This design was run with a modified .lib file in place of the original IHP SG13G2 PDK's. Gate delays, capacitances and power were changed (see the excerpt below), so these are not the results of the original IHP SG13G2. The PDK's .lef, .gds and wire RC files are unchanged.

**config.mk**
```make
export PLATFORM = ihp-sg13g2
export DESIGN_NAME = mem_access_ctrl
export DESIGN_NICKNAME = d
export VERILOG_FILES = /design/src/rtl/mem_access_ctrl.sv
export SDC_FILE = /design/constraint.sdc
export NUM_CORES = 1
export LEC_CHECK = 0
export BUFFER_PORTS_ARGS = -buffer_cell sg13g2_buf_4
export CAP_MARGIN = 20
export CORE_UTILIZATION = 36
export DETAILED_ROUTE_END_ITERATION = 8
export LIB_FILES = /design/modified/sg13g2_stdcell_typ_1p20V_25C.lib
export PLACE_DENSITY_LB_ADDON = 0.15
export SYNTH_ARGS = -nofsm -noshare
export SYNTH_HDL_FRONTEND = slang
export SYNTH_SLANG_ARGS = --single-unit
export TNS_END_PERCENT = 50
```
**constraint.sdc**
```tcl
create_clock -name clk -period 0.9 [get_ports clk]
set_input_delay 0.09 -clock clk [delete_from_list [all_inputs] [get_ports clk]]
set_output_delay 0.09 -clock clk [all_outputs]
set_load 0.02 [all_outputs]
```
**src/rtl/mem_access_ctrl.sv**
```systemverilog
// mem_access_ctrl
// Holds the MAR, MDR and IR of the datapath. Runs one handshaked read or
// write to external memory at a time, and aborts the access if no ack
// arrives within TIMEOUT cycles.
//
// Ports
//   clk, rst              clock, synchronous active-high reset
//   busC                  MAR load source (low ADDR_WIDTH bits), alternate MDR source
//   bus_alu               MDR load source
//   mar_en, mar_sclr      MAR load / clear (ignored while busy)
//   mdr_en, mdr_alu_n     MDR load from bus, source select (0 = bus_alu, 1 = busC)
//   ir_en, ir_sclr        IR load from the top of MDR / clear (always honoured)
//   mem_req, wr_rdn       start an access; direction 1 = write, 0 = read
//   mem_rdata, mem_ack    memory read data and access-complete handshake
//   mem_addr, mem_wdata   MAR and MDR driven to memory
//   mem_cs, mem_we        chip select (READ/WRITE), write enable (WRITE)
//   mdr_q, instruction    MDR and IR contents
//   busy, done, err       access in progress, completion pulse, timeout pulse
module mem_access_ctrl #(
    parameter int DATA_WIDTH  = 8,
    parameter int ADDR_WIDTH  = 8,
    parameter int INSTR_WIDTH = 5,
    parameter int TIMEOUT     = 15
) (
    input  logic                   clk,
    input  logic                   rst,
    input  logic [DATA_WIDTH-1:0]  busC,
    input  logic [DATA_WIDTH-1:0]  bus_alu,
    input  logic                   mar_en,
    input  logic                   mar_sclr,
    input  logic                   mdr_en,
    input  logic                   mdr_alu_n,
    input  logic                   ir_en,
    input  logic                   ir_sclr,
    input  logic                   mem_req,
    input  logic                   wr_rdn,
    input  logic [DATA_WIDTH-1:0]  mem_rdata,
    input  logic                   mem_ack,
    output logic [ADDR_WIDTH-1:0]  mem_addr,
    output logic [DATA_WIDTH-1:0]  mem_wdata,
    output logic                   mem_cs,
    output logic                   mem_we,
    output logic [DATA_WIDTH-1:0]  mdr_q,
    output logic [INSTR_WIDTH-1:0] instruction,
    output logic                   busy,
    output logic                   done,
    output logic                   err
);

    localparam int CNT_W = $clog2(TIMEOUT + 1);
    localparam logic [CNT_W-1:0] CNT_LAST = CNT_W'(TIMEOUT - 1);

    typedef enum logic [1:0] {
        IDLE  = 2'd0,
        READ  = 2'd1,
        WRITE = 2'd2
    } state_t;

    state_t                 state;
    state_t                 state_nxt;
    logic [CNT_W-1:0]       cnt;
    logic [CNT_W-1:0]       cnt_nxt;
    logic                   done_nxt;
    logic                   err_nxt;
    logic                   rd_load;
    logic                   idle;

    logic [ADDR_WIDTH-1:0]  mar;
    logic [DATA_WIDTH-1:0]  mdr;
    logic [INSTR_WIDTH-1:0] ir;
    logic                   cs_r;
    logic                   we_r;
    logic                   done_r;
    logic                   err_r;

    assign idle = (state == IDLE);

    // Next-state logic. The direction is fixed by the state entered, so
    // wr_rdn only matters on the IDLE edge that accepts mem_req.
    always_comb begin
        state_nxt = state;
        cnt_nxt   = cnt;
        done_nxt  = 1'b0;
        err_nxt   = 1'b0;
        rd_load   = 1'b0;
        case (state)
            IDLE: begin
                cnt_nxt = '0;
                if (mem_req) begin
                    state_nxt = wr_rdn ? WRITE : READ;
                end
            end
            READ, WRITE: begin
                // An ack on the final allowed edge still counts as success.
                if (mem_ack) begin
                    state_nxt = IDLE;
                    cnt_nxt   = '0;
                    done_nxt  = 1'b1;
                    rd_load   = (state == READ);
                end else if (cnt == CNT_LAST) begin
                    state_nxt = IDLE;
                    cnt_nxt   = '0;
                    err_nxt   = 1'b1;
                end else begin
                    cnt_nxt = cnt + CNT_W'(1);
                end
            end
            default: begin
                state_nxt = IDLE;
                cnt_nxt   = '0;
            end
        endcase
    end

    // Control state and registered status outputs, decoded from the next
    // state so they line up with the state they describe.
    always_ff @(posedge clk) begin
        if (rst) begin
            state  <= IDLE;
            cnt    <= '0;
            cs_r   <= 1'b0;
            we_r   <= 1'b0;
            done_r <= 1'b0;
            err_r  <= 1'b0;
        end else begin
            state  <= state_nxt;
            cnt    <= cnt_nxt;
            cs_r   <= (state_nxt != IDLE);
            we_r   <= (state_nxt == WRITE);
            done_r <= done_nxt;
            err_r  <= err_nxt;
        end
    end

    // MAR is frozen during an access so mem_addr stays stable.
    always_ff @(posedge clk) begin
        if (rst) begin
            mar <= '0;
        end else if (idle) begin
            if (mar_sclr) begin
                mar <= '0;
            end else if (mar_en) begin
                mar <= busC[ADDR_WIDTH-1:0];
            end
        end
    end

    // MDR takes read data on a read ack; bus loads only happen in IDLE so
    // mem_wdata stays stable during a write.
    always_ff @(posedge clk) begin
        if (rst) begin
            mdr <= '0;
        end else if (rd_load) begin
            mdr <= mem_rdata;
        end else if (idle && mdr_en) begin
            mdr <= mdr_alu_n ? busC : bus_alu;
        end
    end

    // IR samples the pre-edge MDR, so an ir_en on a read-ack edge gets the
    // old MDR value.
    always_ff @(posedge clk) begin
        if (rst) begin
            ir <= '0;
        end else if (ir_sclr) begin
            ir <= '0;
        end else if (ir_en) begin
            ir <= mdr[DATA_WIDTH-1 -: INSTR_WIDTH];
        end
    end

    assign mem_addr    = mar;
    assign mem_wdata   = mdr;
    assign mdr_q       = mdr;
    assign instruction = ir;
    assign mem_cs      = cs_r;
    assign mem_we      = we_r;
    assign busy        = cs_r;
    assign done        = done_r;
    assign err         = err_r;

endmodule

```
**ihp-sg13g2_excerpts/config.mk**
```make
# Excerpt of ihp-sg13g2/config.mk
# A value set with ?= is a default, which the design's own settings replace.
export DONT_USE_CELLS += \
sg13g2_lgcp_1 \
sg13g2_sighold \
sg13g2_slgcp_1 \
sg13g2_dfrbp_2
export MIN_ROUTING_LAYER    ?= Metal2
export MAX_ROUTING_LAYER    ?= Metal5
```
**ihp-sg13g2_excerpts/tech.lef**
```lef
# Excerpt of ihp-sg13g2/lef/sg13g2_tech.lef
LAYER Metal2
  TYPE ROUTING ;
  DIRECTION VERTICAL ;
  PITCH 0.48 ;
  WIDTH 0.20 ;
END Metal2
LAYER Metal3
  TYPE ROUTING ;
  DIRECTION HORIZONTAL ;
  PITCH 0.42 ;
  WIDTH 0.20 ;
END Metal3
LAYER Metal4
  TYPE ROUTING ;
  DIRECTION VERTICAL ;
  PITCH 0.48 ;
  WIDTH 0.20 ;
END Metal4
LAYER Metal5
  TYPE ROUTING ;
  DIRECTION HORIZONTAL ;
  PITCH 0.42 ;
  WIDTH 0.20 ;
END Metal5
# Excerpt of ihp-sg13g2/lef/sg13g2_stdcell.lef
SITE CoreSite
  CLASS CORE ;
  SIZE 0.48 BY 3.78 ;
END CoreSite
```
**ihp-sg13g2_excerpts/setRC.tcl**
```tcl
# Excerpt of ihp-sg13g2/setRC.tcl
# kohm/um and pF/um, for estimates until the routed wires are extracted.
set_layer_rc -layer Metal2 -resistance 2.53519E-03 -capacitance 1.69121E-04
set_layer_rc -layer Metal3 -resistance 1.54329E-03 -capacitance 1.82832E-04
set_layer_rc -layer Metal4 -resistance 6.31424E-04 -capacitance 1.66454E-04
set_layer_rc -layer Metal5 -resistance 6.84051E-04 -capacitance 8.57431E-05
set_wire_rc -signal -resistance 2.07259E-03 -capacitance 1.73072E-04
set_wire_rc -clock -resistance 2.48603E-03 -capacitance 1.44812E-04
```
**ihp-sg13g2_excerpts/modified/cells.lib**
```liberty
/* modified .lib (not the original values) */
/* An excerpt, not the whole library; the values are the modified ones that the flow read. Cells:
   for some kinds of gate, the type with the most total area after synthesis. Some cells of the
   worst setup path after layout are included. Delay tables are given for some arcs of that path,
   cut to the rows and columns near its slews and loads. Further tables are examples, with their
   first few index points only. Other cells, attributes and tables are omitted. */
/* /design/modified/sg13g2_stdcell_typ_1p20V_25C.lib (modified) */
library (sg13g2_stdcell_typ_1p20V_25C) {
  delay_model : table_lookup;
  capacitive_load_unit (1,pf);
  leakage_power_unit : "1pW";
  time_unit : "1ns";
  voltage_unit : "1V";
  nom_voltage : 1.2;
  power_lut_template (POWER_7x7ds1) {
    variable_1 : input_transition_time;
    variable_2 : total_output_net_capacitance;
  }
  lu_table_template (TIMING_DELAY_7x7ds1) {
    variable_1 : input_net_transition;
    variable_2 : total_output_net_capacitance;
  }
  power_lut_template (passive_POWER_7x1ds1) {
    variable_1 : input_transition_time;
  }
  cell (sg13g2_a21oi_1) {
    area : 9.072;
    cell_leakage_power : 52.6594;
    pin (Y) {
      direction : "output";
      function : "!((A1*A2)+B1)";
      timing () {
        related_pin : "A1";
        timing_sense : negative_unate;
        timing_type : combinational;
        cell_rise (TIMING_DELAY_7x7ds1) {
          index_1 ("0.0186, 0.0966, 0.174");
          index_2 ("0.001, 0.0234");
          values ( \
            "0.03659, 0.139388", \
            "0.0566653, 0.164706", \
            "0.0676545, 0.185993" \
          );
        }
      }
      internal_power () {
        related_pin : "B1";
        rise_power (POWER_7x7ds1) {
          index_1 ("0.0186, 0.0966, 0.174");
          index_2 ("0.001, 0.0234, 0.039");
          values ( \
            "0.00257959, 0.00309428, 0.0030468", \
            "0.00251122, 0.00280801, 0.00286326", \
            "0.00268836, 0.00271996, 0.0027884" \
          );
        }
      }
    }
    pin (A1) {
      direction : "input";
      capacitance : 0.00256183;
    }
    pin (A2) {
      direction : "input";
      capacitance : 0.00259207;
    }
    pin (B1) {
      direction : "input";
      capacitance : 0.00244655;
    }
  }
  cell (sg13g2_and2_1) {
    area : 9.072;
    cell_leakage_power : 116.969;
    pin (X) {
      direction : "output";
      function : "(A*B)";
      timing () {
        related_pin : "A";
        timing_sense : positive_unate;
        timing_type : combinational;
        cell_rise (TIMING_DELAY_7x7ds1) {
          index_1 ("0.0186, 0.0966, 0.174");
          index_2 ("0.001, 0.0234");
          values ( \
            "0.0702754, 0.143187", \
            "0.104396, 0.17834", \
            "0.126788, 0.201607" \
          );
        }
      }
    }
    pin (A) {
      direction : "input";
      capacitance : 0.00259341;
    }
    pin (B) {
      direction : "input";
      capacitance : 0.00258684;
    }
  }
  cell (sg13g2_buf_1) {
    area : 7.2576;
    cell_leakage_power : 45.23;
    pin (X) {
      direction : "output";
      function : "A";
    }
    pin (A) {
      direction : "input";
      capacitance : 0.0028066;
    }
  }
  cell (sg13g2_buf_2) {
    area : 9.072;
    pin (X) {
      direction : "output";
      function : "A";
      timing () {
        related_pin : "A";
        timing_sense : positive_unate;
        timing_type : combinational;
        cell_rise (TIMING_DELAY_7x7ds1) {
          index_1 ("0.0186, 0.0966");
          index_2 ("0.001, 0.0468, 0.078");
          values ( \
            "0.0549469, 0.123678, 0.166568", \
            "0.0916382, 0.161429, 0.204271" \
          );
        }
      }
    }
    pin (A) {
      direction : "input";
      capacitance : 0.00324788;
    }
  }
  cell (sg13g2_dfrbpq_1) {
    area : 48.9888;
    cell_leakage_power : 342.046;
    pin (Q) {
      direction : "output";
      function : "IQ";
    }
    pin (CLK) {
      direction : "input";
      capacitance : 0.00301895;
      internal_power () {
        rise_power (passive_POWER_7x1ds1) {
          index_1 ("0.0186, 0.0966");
          values ( \
            "0.00950025, 0.00916803" \
          );
        }
      }
    }
    pin (D) {
      direction : "input";
      capacitance : 0.00154739;
    }
    pin (RESET_B) {
      direction : "input";
      capacitance : 0.00554446;
    }
    ff (IQ,IQN) {
      clear : "RESET_B'";
      clocked_on : "CLK";
      next_state : "D";
    }
  }
  cell (sg13g2_dfrbpq_2) {
    area : 50.8032;
    pin (Q) {
      direction : "output";
      function : "IQ";
      timing () {
        related_pin : "CLK";
        timing_sense : non_unate;
        timing_type : rising_edge;
        cell_rise (TIMING_DELAY_7x7ds1) {
          index_1 ("0.0186, 0.0966");
          index_2 ("0.001, 0.0468");
          values ( \
            "0.169154, 0.241637", \
            "0.207078, 0.279553" \
          );
        }
      }
    }
    pin (CLK) {
      direction : "input";
      capacitance : 0.00302918;
    }
    pin (D) {
      direction : "input";
      capacitance : 0.00155138;
    }
    pin (RESET_B) {
      direction : "input";
      capacitance : 0.00559248;
    }
    ff (IQ,IQN) {
      clear : "RESET_B'";
      clocked_on : "CLK";
      next_state : "D";
    }
  }
  cell (sg13g2_inv_1) {
    area : 5.4432;
    cell_leakage_power : 25.8313;
    pin (Y) {
      direction : "output";
      function : "!(A)";
      timing () {
        related_pin : "A";
        timing_sense : negative_unate;
        timing_type : combinational;
        cell_rise (TIMING_DELAY_7x7ds1) {
          index_1 ("0.0186, 0.0966");
          index_2 ("0.001, 0.0234");
          values ( \
            "0.0242663, 0.100178", \
            "0.0470034, 0.150307" \
          );
        }
      }
    }
    pin (A) {
      direction : "input";
      capacitance : 0.00263805;
    }
  }
  cell (sg13g2_mux2_1) {
    area : 18.144;
    cell_leakage_power : 142.877;
    pin (X) {
      direction : "output";
      function : "(!S*A0)+(S*A1)";
      timing () {
        related_pin : "A0";
        timing_sense : positive_unate;
        timing_type : combinational;
        cell_rise (TIMING_DELAY_7x7ds1) {
          index_1 ("0.0186, 0.0966, 0.174");
          index_2 ("0.001, 0.0234, 0.039");
          values ( \
            "0.0723191, 0.136964, 0.177597", \
            "0.104828, 0.169777, 0.210499", \
            "0.12695, 0.192716, 0.233569" \
          );
        }
      }
    }
    pin (A0) {
      direction : "input";
      capacitance : 0.00305861;
    }
    pin (A1) {
      direction : "input";
      capacitance : 0.00317307;
    }
    pin (S) {
      direction : "input";
      capacitance : 0.00555534;
    }
  }
  cell (sg13g2_nand2b_1) {
    area : 9.072;
    cell_leakage_power : 90.0326;
    pin (Y) {
      direction : "output";
      function : "!(!A_N*B)";
      internal_power () {
        related_pin : "B";
        rise_power (POWER_7x7ds1) {
          index_1 ("0.0186, 0.0966, 0.174");
          index_2 ("0.001, 0.0234");
          values ( \
            "0.00238338, 0.00256201", \
            "0.00221461, 0.00240813", \
            "0.00236672, 0.00233774" \
          );
        }
      }
    }
    pin (A_N) {
      direction : "input";
      capacitance : 0.00204038;
    }
    pin (B) {
      direction : "input";
      capacitance : 0.00275309;
    }
  }
  cell (sg13g2_nand3_1) {
    area : 9.072;
    pin (Y) {
      direction : "output";
      function : "!(A*B*C)";
      timing () {
        related_pin : "A";
        timing_sense : negative_unate;
        timing_type : combinational;
        cell_fall (TIMING_DELAY_7x7ds1) {
          index_1 ("0.0186, 0.0966, 0.174");
          index_2 ("0.001, 0.0234, 0.039");
          values ( \
            "0.0584264, 0.239723, 0.363497", \
            "0.0923294, 0.288718, 0.413196", \
            "0.113892, 0.335598, 0.462539" \
          );
        }
      }
    }
    pin (A) {
      direction : "input";
      capacitance : 0.00262059;
    }
    pin (B) {
      direction : "input";
      capacitance : 0.00273864;
    }
    pin (C) {
      direction : "input";
      capacitance : 0.00271104;
    }
  }
  cell (sg13g2_nor2b_1) {
    area : 9.072;
    cell_leakage_power : 106.812;
    pin (Y) {
      direction : "output";
      function : "!(A+!B_N)";
      timing () {
        related_pin : "A";
        timing_sense : negative_unate;
        timing_type : combinational;
        cell_rise (TIMING_DELAY_7x7ds1) {
          index_1 ("0.0186, 0.0966, 0.174");
          index_2 ("0.001, 0.0234, 0.039");
          values ( \
            "0.038501, 0.183216, 0.281499", \
            "0.063497, 0.221662, 0.320071", \
            "0.0769718, 0.258114, 0.358075" \
          );
        }
      }
    }
    pin (A) {
      direction : "input";
      capacitance : 0.00368358;
    }
    pin (B_N) {
      direction : "input";
      capacitance : 0.00285507;
    }
  }
  cell (sg13g2_o21ai_1) {
    area : 9.072;
    cell_leakage_power : 74.7176;
    pin (Y) {
      direction : "output";
      function : "!((A1+A2)*B1)";
      timing () {
        related_pin : "A2";
        timing_sense : negative_unate;
        timing_type : combinational;
        cell_fall (TIMING_DELAY_7x7ds1) {
          index_1 ("0.0186, 0.0966");
          index_2 ("0.001, 0.0234, 0.039");
          values ( \
            "0.029885, 0.101591, 0.150374", \
            "0.0475499, 0.128243, 0.177655" \
          );
        }
      }
    }
    pin (A1) {
      direction : "input";
      capacitance : 0.00370871;
    }
    pin (A2) {
      direction : "input";
      capacitance : 0.00367466;
    }
    pin (B1) {
      direction : "input";
      capacitance : 0.00353059;
    }
  }
  cell (sg13g2_tiehi) {
    area : 7.2576;
    cell_leakage_power : 37.1623;
    pin (L_HI) {
      direction : "output";
      function : "1";
    }
  }
  cell (sg13g2_xnor2_1) {
    area : 14.5152;
    cell_leakage_power : 128.546;
    pin (Y) {
      direction : "output";
      function : "!(A^B)";
      timing () {
        related_pin : "A";
        timing_sense : non_unate;
        timing_type : combinational;
        cell_rise (TIMING_DELAY_7x7ds1) {
          index_1 ("0.0186, 0.0966");
          index_2 ("0.001, 0.0234, 0.039");
          values ( \
            "0.0386212, 0.132355, 0.196206", \
            "0.0581758, 0.155194, 0.219304" \
          );
        }
      }
    }
    pin (A) {
      direction : "input";
      capacitance : 0.00494718;
    }
    pin (B) {
      direction : "input";
      capacitance : 0.00447771;
    }
  }
}
```
The following results are with the modified .lib, not the original.
# Word-level counts from Yosys, hierarchy flattened
# Cells that the tools add are included.
# W data, S select, Z words.
op_classes:
  n_reduce_logical: 11
  eq_ne: 4
  addsub: 1
  mux: 14
  n_bitwise: 1
op_table:
  columns: ["op", "count"]
  rows:
  - ["$mux W8", 5]
  - ["$mux W2", 4]
  - ["$reduce_bool A2 Y1", 3]
  - ["$reduce_or A2 Y1", 3]
  - ["$add A4 B1 Y4 const B", 1]
  - ["$eq A2 B2 Y1 const B", 2]
  - ["$eq A4 B4 Y1 const B", 1]
  - ["$mux W1", 4]
  - ["$pmux W2 S2", 1]
  - ["$reduce_or A4 Y1", 1]
  - ["$reduce_or A3 Y1", 1]
  - ["$eq A2 B1 Y1 const B", 1]
  - ["$logic_not A2 Y1", 1]
  - ["$reduce_and A2 Y1", 1]
  - ["$logic_and A1 B1 Y1", 1]
  - ["$not A1 Y1", 1]
word_totals:
  word_cells: 40
  register_bits: 31
  input_bits: 35

# Longest topological paths before layout
depth:
  word_depth: 5
  mapped_depth: 6
  depth_no_buf: 4

# Worst setup path before layout
# No wires, ideal clock.
synth_timing:
  path_type: "register -> register"
  from: "reg, netlist name mem_we"
  to: "reg mdr[6], in the netlist mdr_q[6]"
  t_arrival_ns: 0.831
  stages_incl_launch_ff: 7
  setup_slack_ns: -0.054
  required_time_ns: 0.777
  setup_time_ns: 0.123
  cell_sequence: "dfrbpq_1 -> nand3b_1 -> buf_2 -> buf_8 -> nand3_1 -> o21ai_1 -> o21ai_1"
synth_lines:
  columns: ["item", "line", "text"]
  rows:
  - ["end signal: assignment", "154", "mdr <= mem_rdata;"]
  - ["end signal: assignment", "156", "mdr <= mdr_alu_n ? busC : bus_alu;"]
  - ["end: declaration", "69", "logic [DATA_WIDTH-1:0] mdr;"]

# Use of the excerpt's cells after synthesis
synth_cell_usage:
  columns: ["cell_type", "count", "total_area_um2"]
  rows:
  - ["dfrbpq_1", 30, 1469.7]
  - ["nand2b_1", 17, 154.2]
  - ["a21oi_1", 16, 145.2]
  - ["o21ai_1", 16, 145.2]
  - ["nand3_1", 9, 81.6]
  - ["buf_1", 11, 79.8]
  - ["nor2b_1", 7, 63.5]
  - ["xnor2_1", 2, 29.0]
  - ["and2_1", 2, 18.1]
  - ["buf_2", 2, 18.1]
  - ["mux2_1", 1, 18.1]
  - ["inv_1", 2, 10.9]
  - ["tiehi", 1, 7.3]
  - ["other types (11)", 52, 513.4]
  - ["total", 168, 2754.2]

# Slew, load and delay along the final worst setup path
# With extracted wires. A load is pins plus wire; the timer also models wire resistance, so a delay can differ from the table's value at that load.
layout_launch:
  path_type: "register -> register"
  launch_clock_arrival_ns: 0.2229
layout_arcs:
  columns: ["cell_type", "arc", "edge_in_out", "wire_delay_in_ns", "input_transition_ns", "fanout", "load_pF", "cell_delay_ns", "t_out_ns"]
  rows:
  - ["dfrbpq_2", "CLK -> Q", "rise -> rise", 0.0000, 0.0372, 5, 0.0293, 0.2226, 0.4455]
  - ["nand3b_1", "A_N -> Y", "rise -> rise", 0.0006, 0.0712, 1, 0.0064, 0.1240, 0.5700]
  - ["buf_4", "A -> X", "rise -> rise", 0.0000, 0.0704, 5, 0.0330, 0.1223, 0.6924]
  - ["buf_2", "A -> X", "rise -> rise", 0.0004, 0.0484, 5, 0.0216, 0.0999, 0.7926]
  - ["nand3_1", "A -> Y", "rise -> fall", 0.0001, 0.0532, 1, 0.0062, 0.1171, 0.9098]
  - ["o21ai_1", "B1 -> Y", "fall -> rise", 0.0001, 0.1029, 1, 0.0058, 0.0548, 0.9647]
  - ["o21ai_1", "A2 -> Y", "rise -> fall", 0.0001, 0.0706, 1, 0.0024, 0.0464, 1.0111]
layout_path_end:
  t_arrival_ns: 1.0111
  required_time_ns: 1.0088
  setup_slack_ns: -0.0022

The following results are with the modified .lib, not the original.
==> results.cfg <==
[sta]
drv_slew = 0
rsz0062_at_grt = yes
drv_fanout = 0
post-route-period-util = 1.00
hold_violations = 0
worstMarginPinSlew_ns = 0.185
min_period_ns = 0.902
clock_skew_ns = 0.00534
slew_headroom = 0.926
max_freq_mhz = 1110
setup_ws_ns = -0.00224
finalSetupViolCount = 1

[route]
drt-pass1-iter-count = 4
ant_nets = 0
metal4_length_um = 78
drc_errors = 0
drtIter0Drc = 70
wl_mm = 6.20
post_drt_wl_per_cell_um = 21.4
via_per_inst = 4.91
wl_metal3_mm = 2.74
drt-metal2-wl_mm = 3.38
dr_total_vias = 1423

[die]
ios = 69
core.rowCount = 22
fp.dieH_um = 122
dieWidth_um = 122
dieArea_mm2 = 0.0150
taps = 0
core_area_mm2 = 0.00722
start_util = 0.381

[critical_path]
startpoint_type = flop
crit_slowest_cell = dfrbpq_2
crit_required_ns = 1.01
slowest_delay_ns = 0.22
arrival_ns = 1.01
end_kind = flop
path_cells = nand3b_1 > buf_4 > buf_2 > nand3_1 > o21ai_1 > o21ai_1
regToRegSetupSlack_ns = -0.002
critPathKind = flop to flop
crit_top_cell = o21ai_1
crit_fanout = 5
r2r-end = mdr_q[3]
ff2ff_path_depth = 6
r2r_start = mem_we

[placement]
place_area_mm2 = 0.00395
placed_cells = 267
dp_hpwl_mm = 5.06
io_buffer_count = 68
dp_slack_ns = -0.0556
gp_congestion = 0.543

[cells_and_area]
diodes = 0
drive_above_1_share = 0.317
nNetsFinal = 320
design_area_mm2 = 0.00422
area_growth_pct = 53.3
final_cell_count_no_fill = 290
fillers = 422

[clock_tree]
cts_root_buffer = buf_4
cts.clk_slew.worst_paths_ns = 0.04
cts-htree-levels = 3
cts_sinks = 30
clk_latency_ns = 0.23
cts_made_buffers = 9
clk_path_buf_depth = 2
tritoncts = done

[grt]
grt-ovfl-total = 0
grt_pass1_vias = 1560
metal2_usage = 0.153
grt_use_total = 0.0606
grt_util_metal3 = 0.0966
antenna_found_initial = 0
use_metal4 = 0
grt_pass1_wl_mm = 9.80
top_usage_layer = Metal2
grt_start_max_net_pins = 9

[logic_synthesis]
synth_seq_cells = 30
synth_comb_area_leader = simple AND/OR/NAND/NOR gates
syn_area_mm2 = 0.00275
synth-simple-area-share = 0.270
yosysSeqAreaShare = 0.534
synth_cells = 168
synth_compound_area_frac = 0.109
syn_avg_cell_area_um2 = 16.4
synth_cell_types = 24
synth_xor_area_frac = 0.0211
ys.flop_type = dfrbpq_1
yosysWarnings = 1
yosys-mux-area-fraction = 0.00659

[worst_hold_path]
min-delay-path-class = primary input to flop
whs_path_depth = 2
min_from = mem_ack
whs_endpoint = done

[pwr]
irDropWorstVdd_uv = 13100
p_leak_nw = 129
power.density_mw_per_mm2 = 711
total_power_mw = 3.00

[outcome]
failed_checks = setup timing
outcome = complete, but fails checks

[run]
max-cap-violations = 0
[timing repair]
item / 4_1_cts / 5_1_grt
hold endpoints to repair: 0 / 3
gates resized for setup: 2 / 1
setup buffers: 2 / 3
hold buffers: 0 / 2
endpoints found under the setup margin: 14 / 19
pin swaps: 1 / 9
[state kept, by name, summed over array words and instances, names as in the netlist]
signal       flops
mem_addr         8
err              1
state            1
instruction      5
mem_we           1
busy             1
mdr_q            8
done             1
cnt              4
[cell type report]
class	count	area, um2	area share
Timing Repair Buffer	92	1220	0.288
Inverter	2	10.9	0.00258
Clock inverter	5	27.2	0.00645
Clock buffer	11	149	0.0352
Multi-Input combinational cell	120	1130	0.267
Sequential cell	30	1470	0.349
Tie cell	30	218	0.0516
[metal layers]
layer   vias up  part of all wire
Metal1      792                 -
Metal2      615              0.55
Metal3       14              0.44
Metal4        2             0.013
Metal5        -           0.00016
[critical path: cells and delay by family (launching register included)]
| family | cells | cell delay [ns] |
|---|---|---|
| flip-flops | 1 | 0.22 |
| buffers and inverters | 2 | 0.22 |
| AND/OR/NAND/NOR | 2 | 0.24 |
| AO/OA/AOI/OAI | 2 | 0.10 |
[how the worst max path moves through the flow]
stage	from	end	slack, ns	cells after the start
floorplan	mem_we	mdr_q[6]	0.03	6
global placement	state[0]	mdr_q[1]	-0.01	4
detailed placement	state[0]	mdr_q[7]	-0.06	4
CTS	mem_we	mdr_q[3]	0.003	6
global route	mem_we	mdr_q[3]	-0.07	6
finish	mem_we	mdr_q[3]	-0.002	6
[through the flow]
step | utilization | setup TNS (ns) | hold WS (ns)
finish | 0.584 | -0.00224 | 0.0299
global route | 0.584 | -0.620 | 0.00980
CTS | 0.577 | 0 | 0.0101
detailed placement | 0.547 | -0.395 | 0.253
global placement | 0.547 | -0.0842 | 0.250
floorplan | - | 0 | 0.151
[cells in the final DEF, fill, tap and decap left out, types with 9 or more instances in the layout]
cell / instances
dfrbpq_1: 28
nand3b_1: 9
nand2b_1: 17
o21ai_1: 16
tiehi: 30
a21oi_1: 15
nand3_1: 9
buf_4: 79
buf_1: 15
nand2_1: 19
[report_power, final]
group,switching (mW),total [mW],internal (mW)
sequential,0.0365,1.65,1.62
combinational,0.209,0.493,0.283
clock,0.372,0.856,0.484
[cells in the mapped netlist, types with 7 or more instances]
| cell type | instances | area share |
|---|---|---|
| nand3_1 | 9 | 0.030 |
| nor2_1 | 7 | 0.018 |
| o21ai_1 | 16 | 0.053 |
| nor3_1 | 7 | 0.023 |
| nand3b_1 | 9 | 0.042 |
| buf_1 | 11 | 0.029 |
| nor2b_1 | 7 | 0.023 |
| a21oi_1 | 16 | 0.053 |
| nand2_1 | 19 | 0.050 |
| nand2b_1 | 17 | 0.056 |
| dfrbpq_1 | 30 | 0.53 |
[kinds of logic (layout without fill, tap and decap cells)]
group	after synthesis	in the layout
and+or+nand+nor	82	82
AOI/OAI and AO/OA	33	33
DFF	30	30
buffers and inverters	17	110
xor gates and xnor gates	4	4
other	1	30
muxes	1	1
No activity file was read; power rests on OpenSTA's default activity.
